==> config.mk <==
export PLATFORM = asap7
export DESIGN_NAME = secure_serdes_decryptor_core
export DESIGN_NICKNAME = d
export VERILOG_FILES = /design/src/rtl/secure_serdes_pkg.sv /design/src/rtl/secure_serdes_byte_fifo.sv /design/src/rtl/secure_serdes_decryptor_core.sv
export SDC_FILE = /design/constraint.sdc
export NUM_CORES = 1
export LEC_CHECK = 0
export ABC_AREA = 1
export BUFFER_PORTS_ARGS = -buffer_cell BUFx2_ASAP7_75t_R
export CORE_MARGIN = 1
export CORE_UTILIZATION = 53
export CORNER = BC
export CTS_CLUSTER_SIZE = 25
export DETAILED_ROUTE_END_ITERATION = 16
export PLACE_DENSITY = 0.88
export SLEW_MARGIN = 0
export SYNTH_ARGS = -nofsm -noshare
export SYNTH_HDL_FRONTEND = slang
export SYNTH_SLANG_ARGS = --single-unit
==> constraint.sdc <==
# times in ps, capacitances in fF
create_clock -name clk -period 560 [get_ports clk]
set_input_delay 84 -clock clk [delete_from_list [all_inputs] [get_ports clk]]
set_output_delay 84 -clock clk [all_outputs]
set_load 0.5 [all_outputs]
==> src/rtl/secure_serdes_pkg.sv <==
// Shared definitions for the secure serdes encryptor/decryptor pair:
// FSM encodings, byte and FIFO geometry, and the XOR cipher primitive.
package secure_serdes_pkg;

    localparam int BYTE_W     = 8;
    localparam int FIFO_DEPTH = 2;
    localparam int CNT_W      = $clog2(FIFO_DEPTH + 1);
    localparam int PTR_W      = $clog2(FIFO_DEPTH);

    localparam logic [1:0] ST_IDLE    = 2'd0;
    localparam logic [1:0] ST_SHIFT   = 2'd1;
    localparam logic [1:0] ST_DECRYPT = 2'd2;

    localparam logic [CNT_W-1:0] FIFO_FULL = CNT_W'(FIFO_DEPTH);
    localparam logic [2:0]       LAST_BIT  = 3'd7;

    typedef logic [BYTE_W-1:0] byte_t;

    // The cipher is its own inverse: encrypt and decrypt are the same XOR.
    function automatic byte_t xor_cipher(input byte_t x, input byte_t y, input byte_t k);
        return x ^ y ^ k;
    endfunction

endpackage

==> src/rtl/secure_serdes_byte_fifo.sv <==
// Two-entry byte FIFO with wrapping pointers; head data is always visible
// on head_data and stays put until popped.
module secure_serdes_byte_fifo
    import secure_serdes_pkg::*;
(
    input  logic             clk,
    input  logic             rst,
    input  logic             push,
    input  byte_t            push_data,
    input  logic             pop,
    output byte_t            head_data,
    output logic [CNT_W-1:0] count
);

    byte_t            mem_reg [FIFO_DEPTH];
    logic [PTR_W-1:0] wr_ptr_reg;
    logic [PTR_W-1:0] rd_ptr_reg;
    logic [CNT_W-1:0] count_reg;
    logic             do_pop;
    logic             do_push;

    // Popping an empty FIFO is a no-op; a push into a full FIFO only lands
    // if the head leaves in the same cycle.
    assign do_pop  = pop && (count_reg != '0);
    assign do_push = push && ((count_reg != FIFO_FULL) || do_pop);

    always_ff @(posedge clk or posedge rst) begin
        if (rst) begin
            for (int i = 0; i < FIFO_DEPTH; i++) begin
                mem_reg[i] <= '0;
            end
            wr_ptr_reg <= '0;
            rd_ptr_reg <= '0;
            count_reg  <= '0;
        end else begin
            if (do_push) begin
                mem_reg[wr_ptr_reg] <= push_data;
                wr_ptr_reg          <= wr_ptr_reg + 1'b1;
            end
            if (do_pop) begin
                rd_ptr_reg <= rd_ptr_reg + 1'b1;
            end
            case ({do_push, do_pop})
                2'b10:   count_reg <= count_reg + 1'b1;
                2'b01:   count_reg <= count_reg - 1'b1;
                default: count_reg <= count_reg;
            endcase
        end
    end

    assign head_data = mem_reg[rd_ptr_reg];
    assign count     = count_reg;

endmodule

==> src/rtl/secure_serdes_decryptor_core.sv <==
// Serial XOR decryptor: shifts in 8 cipher and B bits MSB first, recovers
// A = C ^ B ^ key[7:0] and queues it in a two-byte output buffer.
module secure_serdes_decryptor_core
    import secure_serdes_pkg::*;
(
    input  logic               clk,
    input  logic               rst,
    input  logic               start,
    input  logic [127:0]       key,
    input  logic               cipher_in,
    input  logic               b_bit,
    output logic [BYTE_W-1:0]  plain_byte,
    output logic               plain_valid,
    input  logic               plain_ready,
    output logic               busy,
    output logic               done,
    output logic               overflow
);

    logic [1:0]        state_reg;
    byte_t             c_reg;
    byte_t             b_reg;
    byte_t             key_q_reg;
    logic [2:0]        bit_cnt_reg;
    logic              overflow_reg;

    logic [CNT_W-1:0]  fifo_count;
    byte_t             fifo_head;
    logic              push;
    logic              pop;
    logic              frame_slot;
    logic              has_room;
    logic              accept;
    logic              refuse;
    logic              key_hi_unused;

    assign key_hi_unused = ^key[127:BYTE_W];

    assign push = (state_reg == ST_DECRYPT);
    assign pop  = plain_valid && plain_ready;

    // A new frame may begin from IDLE or in the DECRYPT cycle itself, which
    // gives back-to-back frames every 9 cycles. In DECRYPT the byte being
    // pushed must leave room for the next frame's result.
    assign frame_slot = (state_reg == ST_IDLE) || (state_reg == ST_DECRYPT);

    always_comb begin
        has_room = 1'b0;
        case (state_reg)
            ST_IDLE:    has_room = (fifo_count != FIFO_FULL);
            ST_DECRYPT: has_room = (fifo_count == '0) || pop;
            default:    has_room = 1'b0;
        endcase
    end

    assign accept = start && frame_slot && has_room;
    assign refuse = start && frame_slot && !has_room;

    always_ff @(posedge clk or posedge rst) begin
        if (rst) begin
            state_reg    <= ST_IDLE;
            c_reg        <= '0;
            b_reg        <= '0;
            key_q_reg    <= '0;
            bit_cnt_reg  <= '0;
            overflow_reg <= 1'b0;
        end else begin
            if (refuse) begin
                overflow_reg <= 1'b1;
            end
            if (accept) begin
                state_reg   <= ST_SHIFT;
                c_reg       <= '0;
                b_reg       <= '0;
                bit_cnt_reg <= '0;
                key_q_reg   <= key[BYTE_W-1:0];
            end else begin
                case (state_reg)
                    ST_SHIFT: begin
                        c_reg       <= {c_reg[BYTE_W-2:0], cipher_in};
                        b_reg       <= {b_reg[BYTE_W-2:0], b_bit};
                        bit_cnt_reg <= bit_cnt_reg + 3'd1;
                        if (bit_cnt_reg == LAST_BIT) begin
                            state_reg <= ST_DECRYPT;
                        end
                    end
                    default: state_reg <= ST_IDLE;
                endcase
            end
        end
    end

    secure_serdes_byte_fifo u_fifo (
        .clk       (clk),
        .rst       (rst),
        .push      (push),
        .push_data (xor_cipher(c_reg, b_reg, key_q_reg)),
        .pop       (pop),
        .head_data (fifo_head),
        .count     (fifo_count)
    );

    assign plain_byte  = fifo_head;
    assign plain_valid = (fifo_count != '0);
    assign busy        = (state_reg != ST_IDLE);
    assign done        = push;
    assign overflow    = overflow_reg;

endmodule
======== Word level (Yosys, flattened, before mapping) ========
Cells that the tools add are included.
storage, ports and cells
  bits in registers ....................... 50
  logic and storage cells ................. 64
cells by class
  add/subtract/negate cells ............... 5
  $lt $le $gt $ge ......................... 3
  eq/ne operators ......................... 7
  mux-type cells .......................... 17
  bitwise logic cells ..................... 4
  reductions and logical operators ........ 17
operators with widths
  kind                                                                   number
  8-bit 2-to-1 mux                                                       8
  16-bit bitwise mux                                                     1
  8-bit XOR                                                              2
  8-bit demux with 1-bit select                                          1
  2-bit nonzero test                                                     4
  1-bit logical AND                                                      7
  2-bit 2-to-1 mux                                                       3
  3-bit 2-to-1 mux                                                       2
  2-bit by 1-bit equality test with 1-bit output, second input constant  2
  2-bit equality test, second input constant                             2
  2-bit >= comparator, second input constant                             2
  2-bit zero test                                                        2
  1-bit NOT with 2-bit output                                            2
  2-bit one-hot mux with 2 select lines                                  1
  3-bit by 1-bit adder with 3-bit output, second input constant          1
  3-bit equality test, second input constant                             1
  1-bit logical OR                                                       3
  3-bit != test, second input constant                                   1
  1-bit adder, second input constant                                     2
  2-bit by 1-bit adder with 2-bit output, second input constant          1
  2-bit by 1-bit < comparator with 1-bit output, second input constant   1
  2-bit != test, second input constant                                   1
  1-bit one-hot mux with 2 select lines                                  1
  2-bit by 1-bit subtractor with 2-bit output, second input constant     1
  1-bit zero test                                                        1

======== Longest topological paths before layout ========
Gate-level depths: netlist of the first run.
  depth in word-level cells ............... 7
  depth in mapped cells ................... 7
  mapped depth without buffers ............ 7

======== Modules after synthesis ========
Synthesis of the first run repeated with hierarchy kept, for this count alone.
unflattened totals
  cells, all modules ...................... 295
  area total of the unflattened synthesis .. 41.976 sq um
by module, submodules not included
  module                        instances  cells an instance  area each (sq um)
  secure_serdes_decryptor_core  1          179                25.661
  secure_serdes_byte_fifo       1          116                16.315

======== Worst setup path before layout of the first run ========
Ideal clock, no wire load.
  kind .................................... input -> register
  start point ............................. input plain_ready
  end point ............................... register b_reg[1]
  library setup time ...................... 14.6 ps
  arrival time ............................ 203.8 ps
  data required time ...................... 545.4 ps
  slack ................................... 341.5 ps
  stages on the path ...................... 6
  path buffers ............................ 2
  path through ............................ BUFx3 -> AOI21x1 -> NOR2x2 -> OAI21x1 -> BUFx6f -> OA21x2
between the ends
  word-level cells in the longest chain between the ends .. 5
ends and longest elaborated chain
  item                                                           line                                source
  start, declared                                                secure_serdes_decryptor_core.sv:14  input logic plain_ready,
  1-bit logical AND (*)                                          secure_serdes_decryptor_core.sv:40  assign pop = plain_valid && plain_ready;
  1-bit logical OR (*)                                           secure_serdes_decryptor_core.sv:51  ST_DECRYPT: has_room = (fifo_count == '0) || pop;
  1-bit one-hot mux with 2 select lines (*)                      secure_serdes_decryptor_core.sv:49  case (state_reg)
  1-bit logical AND (*)                                          secure_serdes_decryptor_core.sv:56  assign accept = start && frame_slot && has_room;
  8-bit 2-to-1 mux / 2-bit nonzero test (equally long branches)  n/a
  end signal, assigned                                           secure_serdes_decryptor_core.sv:81  b_reg <= {b_reg[BYTE_W-2:0], b_bit};
  end, declared                                                  secure_serdes_decryptor_core.sv:22  byte_t b_reg;
Mark *: on every way between the ends. The rest lies on a longest branch, timed or not.
A chain may end at the register's enable or synchronous reset.

======== Worst setup path in the final report of the first run ========
  start point ............................. register u_fifo.rd_ptr_reg
  end point ............................... output plain_byte[3]
between the ends
  word-level cells in the longest chain between the ends .. 4
ends and longest elaborated chain
  item                                                  line                                source
  start, declared                                       secure_serdes_byte_fifo.sv:17       logic [PTR_W-1:0] rd_ptr_reg;
  start signal, assigned                                secure_serdes_byte_fifo.sv:41       rd_ptr_reg <= rd_ptr_reg + 1'b1;
  1-bit NOT with 2-bit output (not written as such)     secure_serdes_byte_fifo.sv:51       assign head_data = mem_reg[rd_ptr_reg];
  8-bit 2-to-1 mux (not written as such) (3 in series)  secure_serdes_byte_fifo.sv:51
  end, declared                                         secure_serdes_decryptor_core.sv:12  output logic [BYTE_W-1:0] plain_byte,
Every way passes these cells. The select of a mux whose other input is x is not followed.

==> impl_results.md, run 1 <==
* WS Path Type: flop to primary output
* Synthesis Warnings at 1
* Slew margin rel. at 48.1%
* Reg clk slew, reported paths at 33 ps
* Drt via density at 5.75
* Worst-path maximum fanout at 17
* Vias in the first global route at 2309
* Cell leakage power at 20.5 nW
* Final Instance Area at 46.4 µm²
* DIE AREA at 116 µm²
* Hold Buf Count CTS at 0
* First-pass GRT wire length at about 970 µm
* Logic pwr share at 51.6%
* Int Pwr at 0.000429 W
* Clock H-tree levels at 2
* Seq cells post-synth at 50
* Slew Viols, Final at 0
* TritonCTS Buffers at 5
* Final hold slack at around 37 ps
* Detailed Route Iter0 Violations at 53
* Cells after synthesis at 275
* Clock share of power at between 10% and 20%
* Die Wd at between 10 and 15 µm
* Mapped Avg Cell Area at around 0.15 µm²
* GP Congestion at 0.516
* Total number of vias at 2357
* Root Buffer: BUFx2
* ANT cells at 0
* Dpl cell area at 45.5 µm²
* Initial Util at 54.3%
* Final Hold Viols at 0
* Share of cells above drive strength 1 at 25.1%
* Area growth from synthesis to layout at 13.7%
* CORE AREA at 75.1 µm²
* Wire length per cell at 1.43 µm
* Critical path depth at 3
* CP max stage delay at 91 ps
* Worst hold-check path type: flop to flop
* Cell Area, Synth at 40.8 µm²
* Unrepaired setup endpoints after global routing: no
* Critical Path AT at 191 ps
* Cells on worst reg2reg path at 4
* Fin crit share at 49.0%
* CP top delay family: flip-flops
* Post-route antenna net violation count at 0
* Clock Sinks at 50
* Global route total overflow at 0
* Final #Nets at 479
* CTS Buffer Depth at 2
* Tmin final at about 270 ps
* Final wirelength at 585 µm
* # DRC at 0
* I/O Buffers at 25
* Final Core Density at 61.7%
* Status: finished clean
* Clock skew at 4.56 ps
* Bufs and invs on worst path at 1
* HPWL Detailed at 419 µm
* Worst Path Required at ~480 ps
* Die height at approximately 11 µm
* Tot Pwr at roughly 0.00072 W
* Slowest-stage cell, CP: DFFASRHQNx1
* I/O pins at 146
* Yosys cell types at 23
* Seq pwr share at 37.7%
* Max cap viols at 0
* Post-CTS Resized at 0
* Fillers at 412
* Type of origin of the critical path: flop
* NetSw at 0.000294 W
* Worst slew pin tran at 166 ps
* Drt first pass iters at 4
* Total negative setup slack at 0 ps
* Worst-path cell chain: NOR2x1, AO21x1, BUFx2
* CP Capture Type: primary output
* F_max at 3640 MHz
* CTS tree: done
* Global Route Usage Sum at 6.55%
* Post CTS Setup Buffer Count at 0
* Sw frac at 40.7%
* Hold Crit Depth at 1
* Number of flip-flops in the largest register at 16
* Power density of the placed cells at 15600 nW/µm²
* Largest net degree at the start of global routing at 51
* Row count at 32
* Final setup violation count at 0
* Sequential fraction of the synthesis area at 46.5%
* Clock latency at the later pin of the worst-skew pair at 41 ps
* Peak supply drop at between 2 and 3 mV
-- layout make-up --
class                           count  area (µm²)  area share (%)
Tie cell                           50        2.19            4.72
Sequential cell                    50        19.0            40.9
Clock buffer                        8       0.889            1.92
Inverter                           36        1.74            3.74
Multi-Input combinational cell    176        18.8            40.6
Tap cell                           64        1.87            4.03
Timing Repair Buffer               26        1.91            4.12
-- layer usage --
metal  vias to the layer above  share of wire (%)  wire, µm  global-route usage (%)
M1                         944                  -         -                       -
M7                           -                  0         0                       0
M5                           0                2.4        14                    1.83
M3                          71                 55       321                    14.8
M2                        1325                 36       210                    13.1
M6                           0                  0         0                       0
M4                          17                6.7        39                    1.97
-- cells in the mapped netlist --
cell / count / area [µm²]
NOR2x1: 61 / 5.34
DFFASRHQNx1: 50 / 19.0
OAI21x1: 35 / 4.08
INVx1: 30 / 1.31
XOR2x2: 21 / 3.37
OA21x2: 15 / 1.53
AO21x1: 14 / 1.22
AOI21x1: 10 / 1.17
AND2x2: 6 / 0.525
NAND2x1: 6 / 0.525
BUFx2: 5 / 0.365
BUFx6f: 4 / 0.583
NAND2x2: 4 / 0.583
INVx3: 3 / 0.219
BUFx3: 2 / 0.175
INVx2: 2 / 0.117
AND3x1: 1 / 0.0875
BUFx4f: 1 / 0.117
INVx4: 1 / 0.0875
NOR2x2: 1 / 0.146
OAI22x1: 1 / 0.146
OR4x1: 1 / 0.102
TIEHIx1: 1 / 0.0437
-- cell usage in the layout (no fill, tap or decap), drive strengths merged --
cell type	n
OR4	1
AO21	14
OA21	15
AOI21	10
TIEHI	50
AND3	1
BUF	34
NOR2	62
XOR2	21
DFFASRHQN	50
NAND2	10
OAI22	1
AND2	6
OAI21	35
INV	36
-- stage by stage --
step	instances	setup slack (ps)
2_1_floorplan	324	342
3_3_place_gp	402	300
3_5_place_dp	402	299
4_1_cts	410	285
5_1_grt	410	276
6_report	410	285
-- power by group through the flow --
stage	clock network [W]	logic, W	registers [W]
final	0.0000778	0.000373	0.000273
after global routing	0.0000818	0.000390	0.000277
after CTS	0.0000785	0.000375	0.000273
after detailed placement	0	0.000374	0.000278
after global placement	0	0.000369	0.000276
after floorplan	0	0.000355	0.000256
-- final timing paths --
check,startpoint,to,slack [ps]
max,u_fifo.rd_ptr_reg,plain_byte[3],285
min,overflow,overflow,37
max reg2reg,state_reg[0],c_reg[2],304
min reg2reg,overflow,overflow,37
max in group asynchronous,rst,c_reg[7],456
min in group asynchronous,rst,u_fifo.mem_reg[5],64
-- cell families after synthesis --
family,synth area share (%)
xor gates and xnor gates,8.26
AOI/OAI and AO/OA,20.0
other,0.107
DFF,46.5
buffers and inverters,7.29
and+or+nand+nor,17.9
(Power assumes the default switching activity.)
==> inputs of run 2 (changes only) <==
- ABC_AREA: 1 -> 0
- CORE_UTILIZATION: 53 -> 43
- PLACE_DENSITY: 0.88 -> 0.78
- clock period: 560 -> 250 ps (I/O delays scaled with it)
==> run 2 against run 1 <==
Clock skew rose by 0.64 ps. Non-clock buffer count increased by 3. Largest cell class unchanged. First-iteration DRC count grew 53%. Largest power group unchanged. Sequential share of layout area rose by 2.4 points. Sequential power is 130% higher.
==> impl_results.md, run 2 <==
* F_max at 4470 MHz
* NetSw at 0.000555 W (was 0.000294 W)
* Worst Path Required at 213 ps (was 476 ps)
* Global Route Usage Sum at 5.53% (was 6.55%)
* Clock H-tree levels at 2 (unchanged)
* Tot Pwr at 0.00157 W (was 0.000723 W)
* Sequential fraction of the synthesis area at 49.2% (was 46.5%)
* CTS Buffer Depth at 2 (unchanged)
* Seq cells post-synth at 50 (unchanged)
* Hold EP: key_q_reg[4] (was overflow)
* Wire length per cell at 1.47 µm (was 1.43 µm)
* XOR/XNOR Fraction of Synth Area at 8.36% (was 8.26%)
* Tmin final at 224 ps
* Row count at 34 (was 32)
* Synth top area share at 49.2% (was 46.5%)
* Cell leakage power at 22.6 nW (was 20.5 nW)
* Commonest cells after routing, fill and taps aside: 50 x DFFASRHQNx1, 50 x TIEHIx1, 35 x INVx1 (was 61 x NOR2x1, 50 x DFFASRHQNx1, 50 x TIEHIx1)
* Final setup violation count at 0 (unchanged)
* Worst-path cell chain: INVx2, BUFx3, NAND2x1, INVx1, BUFx2 (was NOR2x1, AO21x1, BUFx2)
* Root Buffer: BUFx2 (unchanged)
* Reg clk slew, reported paths at 35 ps (was 33 ps)
* Area growth from synthesis to layout at 13.6% (was 13.7%)
* Drt first pass iters at 3 (was 4)
* # DRC at 0 (unchanged)
* Total negative setup slack at 0 ps (unchanged)
* Final #Nets at 456 (was 479)
* Reg2Reg Capture Point: u_fifo.mem_reg[14] (was c_reg[2])
* Post-route antenna net violation count at 0 (unchanged)
* Sw frac at 35.4% (was 40.7%)
* Global route total overflow at 0 (unchanged)
* Share of cells above drive strength 1 at 32.5% (was 25.1%)
* Clock skew at 5.20 ps (was 4.56 ps)
* Worst hold-check path type: primary input to flop (was flop to flop)
* Fillers at 466 (was 412)
* Fin crit share at about nine tenths
* Post-CTS Resized at 0 (unchanged)
* Yosys cell types at 26 (was 23)
* DIE AREA at 131 µm² (was 116 µm²)
* Hold Buf Count CTS at 0 (unchanged)
* Detailed Route Iter0 Violations at 81 (was 53)
* Final Hold Viols at 0 (unchanged)
* CP max stage delay at 66 ps (was 91 ps)
* GP Congestion at 0.513 (was 0.516)
* I/O pins at 146 (unchanged)
* Cell taking the most area after synthesis: DFFASRHQNx1 (unchanged)
* Commonest cells post-synth: 50 x DFFASRHQNx1, 35 x INVx1, 20 x OA211x2, 18 x AND3x1, 18 x NAND2x1 (was 61 x NOR2x1, 50 x DFFASRHQNx1, 35 x OAI21x1, 30 x INVx1, 21 x XOR2x2)
* Total number of vias at 2296 (was 2357)
* Power density of the placed cells at 35800 nW/µm² (was 15600 nW/µm²)
* Vias in the first global route at 2182 (was 2309)
* Post CTS Setup Buffer Count at 0 (unchanged)
* Number of flip-flops in the largest register at 16 (unchanged)
* Final wirelength at 575 µm (was 585 µm)
* CP Capture Type: primary output (unchanged)
* First-pass GRT wire length at 983 µm (was 972 µm)
* Synth top area cells: DFFASRHQNx1 49%, XNOR2x2 7.1%, OA211x2 6.1% (was DFFASRHQNx1 46%, NOR2x1 13%, OAI21x1 10%)
* Compound-cell area share of the yosys netlist at 19.0% (was 20.0%)
* Simple-gate share of the synthesized area at 14.7% (was 17.9%)
* Int Pwr at 0.00101 W (was 0.000429 W)
* DP Cell Count at 383 (was 402)
* Worst Hold Launch: key[4] (was overflow)
* Cells after synthesis at 253 (was 275)
* Clock Sinks at 50 (unchanged)
* Adder-cell area share of the yosys netlist at 0% (unchanged)
* Largest net degree at the start of global routing at 51 (unchanged)
* Asr flop ratio synth at 100% (unchanged)
* R2R setup slack at 54 ps (was 304 ps)
* Finished Layout Cells at 391 (was 410)
* CORE AREA at 86.3 µm² (was 75.1 µm²)
* Hold Crit Depth at 2 (was 1)
* ANT cells at 0 (unchanged)
* Slew margin rel. at 64.7% (was 48.1%)
* TritonCTS Buffers at 5 (unchanged)
* WS Path Type: flop to primary output (unchanged)
* I/O Buffers at 25 (unchanged)
* Type of origin of the critical path: flop (unchanged)
* Largest family of logic cells by synthesized area: compound AO/OA/AOI/OAI gates (unchanged)
* Synthesis Warnings at 1 (unchanged)
* Die height at 11.5 µm (was 10.8 µm)
* Die Wd at 11.5 µm (was 10.8 µm)
* Worst slew pin tran at 113 ps (was 166 ps)
* Max cap viols at 0 (unchanged)
* Status: finished clean (unchanged)
* Slowest-stage cell, CP: DFFASRHQNx1 (unchanged)
* Most numerous cell in the Yosys netlist: DFFASRHQNx1 (was NOR2x1)
* Slew Viols, Final at 0 (unchanged)
* Clock share of power at 8.7% (was 10.8%)
* HPWL Detailed at 427 µm (was 419 µm)
* CTS tree: done (unchanged)
* Critical Path AT at 186 ps (was 191 ps)
* Drt via density at 5.87 (was 5.75)
* Clock latency at the later pin of the worst-skew pair at 43 ps (was 41 ps)
* Cells on worst reg2reg path at 4 (unchanged)
* Synth Flop Type: DFFASRHQNx1 (unchanged)
* Logic pwr share at 50.4% (was 51.6%)
* Worst r2r src: u_fifo.count[1] (was state_reg[0])
* Initial Util at 44.7% (was 54.3%)
* Seq pwr share at 40.9% (was 37.7%)
* Cell Area, Synth at 38.5 µm² (was 40.8 µm²)
* Unrepaired setup endpoints after global routing: no (unchanged)
* Worst-path maximum fanout at 13 (was 17)
* Peak supply drop at 8.38 mV (was 2.91 mV)
* Mapped Avg Cell Area at 0.152 µm² (was 0.148 µm²)
run 2: kinds of logic (layout without fill, tap and decap cells):
kind of cell           count (synthesis)  count (layout)
AO/OA/AOI/OAI                         67              67
flip-flops                            50              50
other                                  1              50
XOR/XNOR                              20              20
AND/OR/NAND/NOR                       62              62
buffers and inverters                 53              74
run 2: area by class of cell:
type | instances | area (µm²) | share of cell area (%)
inverter | 37 | 1.65 | 3.76
timing repair buffer | 29 | 2.17 | 4.96
tie | 50 | 2.19 | 5.00
tap | 68 | 1.98 | 4.53
clock inverter | 2 | 0.160 | 0.366
sequential | 50 | 19.0 | 43.3
clock buffer | 6 | 0.437 | 0.999
multi-input combinational | 149 | 16.2 | 37.1
run 2: power groups by stage:
stage          registers (W)  clock network [W]  logic, W
2_1_floorplan       0.000603                  0  0.000766
3_3_place_gp        0.000649                  0  0.000780
3_5_place_dp        0.000652                  0  0.000789
4_1_cts             0.000642           0.000139  0.000791
5_1_grt             0.000651           0.000145  0.000825
6_report            0.000640           0.000136  0.000789
run 2: worst max path at each step:
stage / cells past startpoint / from / endpoint / slack (ps)
floorplan: 7 / u_fifo.count[1] / u_fifo.mem_reg[1] / 85
global placement: 4 / u_fifo.count[1] / u_fifo.mem_reg[14] / 65
detailed placement: 4 / u_fifo.count[1] / u_fifo.mem_reg[8] / 62
CTS: 5 / state_reg[1] / done / 25
global route: 3 / u_fifo.rd_ptr_reg / plain_byte[4] / 19
finish: 5 / state_reg[1] / done / 26
run 2: routing by layer:
layer / vias to the layer above / wire [µm] / share of wire [%] / track usage [%]
M1: 912 / - / - / -
M2: 1269 / 234 / 41 / 12.9
M3: 100 / 279 / 49 / 10.8
M4: 15 / 44 / 7.7 / 1.71
M5: 0 / 17 / 3.0 / 1.77
M6: 0 / 0 / 0 / 0
M7: - / 0 / 0 / 0
run 2: stage by stage:
step / utilization, % / cell area [µm²] / setup slack (ps) / hold slack [ps]
detailed placement: 50.1 / 43.2 / 62.1 / 39.6
CTS: 50.7 / 43.8 / 25.4 / 5.10
finish: 50.7 / 43.8 / 26.5 / 5.59
global route: 50.7 / 43.8 / 18.9 / 3.57
floorplan: - / 40.7 / 85.2 / 35.9
global placement: 50.1 / 43.2 / 64.9 / 38.5
run 2: critical path: cells and delay by family (launching register included):
| kind | cells | cell delay, ps |
|---|---|---|
| flip-flops | 1 | 66 |
| buffers and inverters | 4 | 53 |
| AND/OR/NAND/NOR | 1 | 23 |
==> inputs of run 3 (changes only) <==
- RECOVER_POWER: unset -> 100
==> run 3 against run 2 <==
Setup slack got worse by 7.5 ps. Die area did not move. Count of clock-buffer cells in the layout did not move. Largest cell class unchanged. Largest power group unchanged.
==> impl_results.md, run 3 (synthesized netlist as in run 2, its figures left out) <==
* Area growth from synthesis to layout at 13.0% (was 13.6%)
* Total number of vias at 2340 (was 2296)
* Reg clk slew, reported paths at 34 ps (was 35 ps)
* Peak supply drop at 8.37 mV (was 8.38 mV)
* Tot Pwr at 0.00156 W (was 0.00157 W)
* DIE AREA at 131 µm² (unchanged)
* First-pass GRT wire length at 983 µm (unchanged)
* Clock H-tree levels at 2 (unchanged)
* Post-route antenna net violation count at 0 (unchanged)
* Largest net degree at the start of global routing at 51 (unchanged)
* Wire length per cell at 1.47 µm (unchanged)
* Cell leakage power at 22.3 nW (was 22.6 nW)
* GP Congestion at 0.513 (unchanged)
* R2R setup slack at 39 ps (was 54 ps)
* TritonCTS Buffers at 5 (unchanged)
* Total negative setup slack at 0 ps (unchanged)
* Final Core Density at 50.5% (was 50.7%)
* CORE AREA at 86.3 µm² (unchanged)
* Hold EP: key_q_reg[7] (was key_q_reg[4])
* Power density of the placed cells at 35800 nW/µm² (about the same)
* HPWL Detailed at 427 µm (unchanged)
* Final wirelength at 575 µm (unchanged)
* Fin crit share at 92.4% (was 89.4%)
* Worst Hold Launch: key[7] (was key[4])
* Post-CTS Resized at 0 (unchanged)
* WS Path Type: flop to primary output (unchanged)
* Reg2Reg Capture Point: key_q_reg[2] (was u_fifo.mem_reg[14])
* Die height at 11.5 µm (unchanged)
* Hold Crit Depth at 2 (unchanged)
* Vias in the first global route at 2182 (unchanged)
* Clock Sinks at 50 (unchanged)
* F_max at 4330 MHz (was 4470 MHz)
* Commonest cells after routing, fill and taps aside: 50 x DFFASRHQNx1, 50 x TIEHIx1, 35 x INVx1 (unchanged)
* Share of cells above drive strength 1 at 31.6% (was 32.5%)
* Drt first pass iters at 2 (was 3)
* Drt via density at 5.98 (was 5.87)
* Worst-path maximum fanout at 13 (unchanged)
* Root Buffer: BUFx2 (unchanged)
* Final #Nets at 456 (unchanged)
* Critical Path AT at 194 ps (was 186 ps)
* Slew margin rel. at 48.2% (was 64.7%)
* Hold Buf Count CTS at 0 (unchanged)
* CP Capture Type: primary output (unchanged)
* Tmin final at 231 ps (was 224 ps)
* Final Instance Area at 43.6 µm² (was 43.8 µm²)
* # DRC at 0 (unchanged)
* Row count at 34 (unchanged)
* Type of origin of the critical path: flop (unchanged)
* Initial Util at 44.7% (unchanged)
* CTS tree: done (unchanged)
* Detailed Route Iter0 Violations at 85 (was 81)
* Slew Viols, Final at 0 (unchanged)
* Worst Path Required at 213 ps (about the same)
* Clock latency at the later pin of the worst-skew pair at 42 ps (was 43 ps)
* Global route total overflow at 0 (unchanged)
* I/O Buffers at 25 (unchanged)
* Final hold slack at 5.78 ps (was 5.59 ps)
* Worst r2r src: state_reg[0] (was u_fifo.count[1])
* Max cap viols at 0 (unchanged)
* Worst hold-check path type: primary input to flop (unchanged)
* Status: finished clean (unchanged)
* Global Route Usage Sum at 5.53% (unchanged)
* Clock skew at 4.40 ps (was 5.20 ps)
* Final setup violation count at 0 (unchanged)
* Unrepaired setup endpoints after global routing: no (unchanged)
* Cells on worst reg2reg path at 3 (was 4)
* Dpl cell area at 43.2 µm² (unchanged)
* Number of flip-flops in the largest register at 16 (unchanged)
* CTS Buffer Depth at 2 (unchanged)
* I/O pins at 146 (unchanged)
* Die Wd at 11.5 µm (unchanged)
* Post CTS Setup Buffer Count at 0 (unchanged)
* ANT cells at 0 (unchanged)
* Final Hold Viols at 0 (unchanged)
* Worst slew pin tran at 166 ps (was 113 ps)
run 3: cell types whose count changed in the layout (fill, tap and decap cells not counted):
cell	before	now
BUFx3	4	1
BUFx2	31	34
NAND2x1	18	21
NAND2x2	4	1
run 3: worst max-delay path by stage:
stage,endpoint,startpoint,depth (start not counted)
2_1_floorplan,u_fifo.mem_reg[1],u_fifo.count[1],7
3_3_place_gp,u_fifo.mem_reg[14],u_fifo.count[1],4
3_5_place_dp,u_fifo.mem_reg[8],u_fifo.count[1],4
4_1_cts,done,state_reg[1],5
5_1_grt,done,state_reg[1],5
6_report,done,state_reg[1],5
run 3: per-layer routing:
metal | GRT usage [%] | vias up | wire length (µm)
M7 | 0 | - | 0
M6 | 0 | 0 | 0
M5 | 1.77 | 0 | 17
M4 | 1.71 | 16 | 49
M3 | 10.8 | 125 | 272
M2 | 12.9 | 1287 | 235
M1 | - | 912 | -
run 3: final cells by class:
type / instances / area (µm²)
Multi-Input combinational cell: 149 / 16.1
Timing Repair Buffer: 29 / 2.13
Clock inverter: 2 / 0.160
Inverter: 37 / 1.65
Sequential cell: 50 / 19.0
Fill cell: 469 / 42.7
Clock buffer: 6 / 0.437
Tie cell: 50 / 2.19
Tap cell: 68 / 1.98
run 3: power breakdown:
part           leakage, nW  internal (W)  switching (W)
sequential            6.07      0.000497       0.000142
clock                0.375     0.0000377      0.0000988
combinational         15.8      0.000475       0.000310
run 3: metrics by stage:
step | cells | setup slack (ps)
after global placement | 383 | 64.9
final | 391 | 18.9
after global routing | 391 | 12.1
after CTS | 391 | 25.4
after detailed placement | 383 | 62.1
after floorplan | 302 | 85.2
run 3: critical path: stages (launching register included):
cell,delay [ps]
DFFASRHQNx1,66
INVx2,8
BUFx2,26
NAND2x1,26
INVx1,9
BUFx2,14
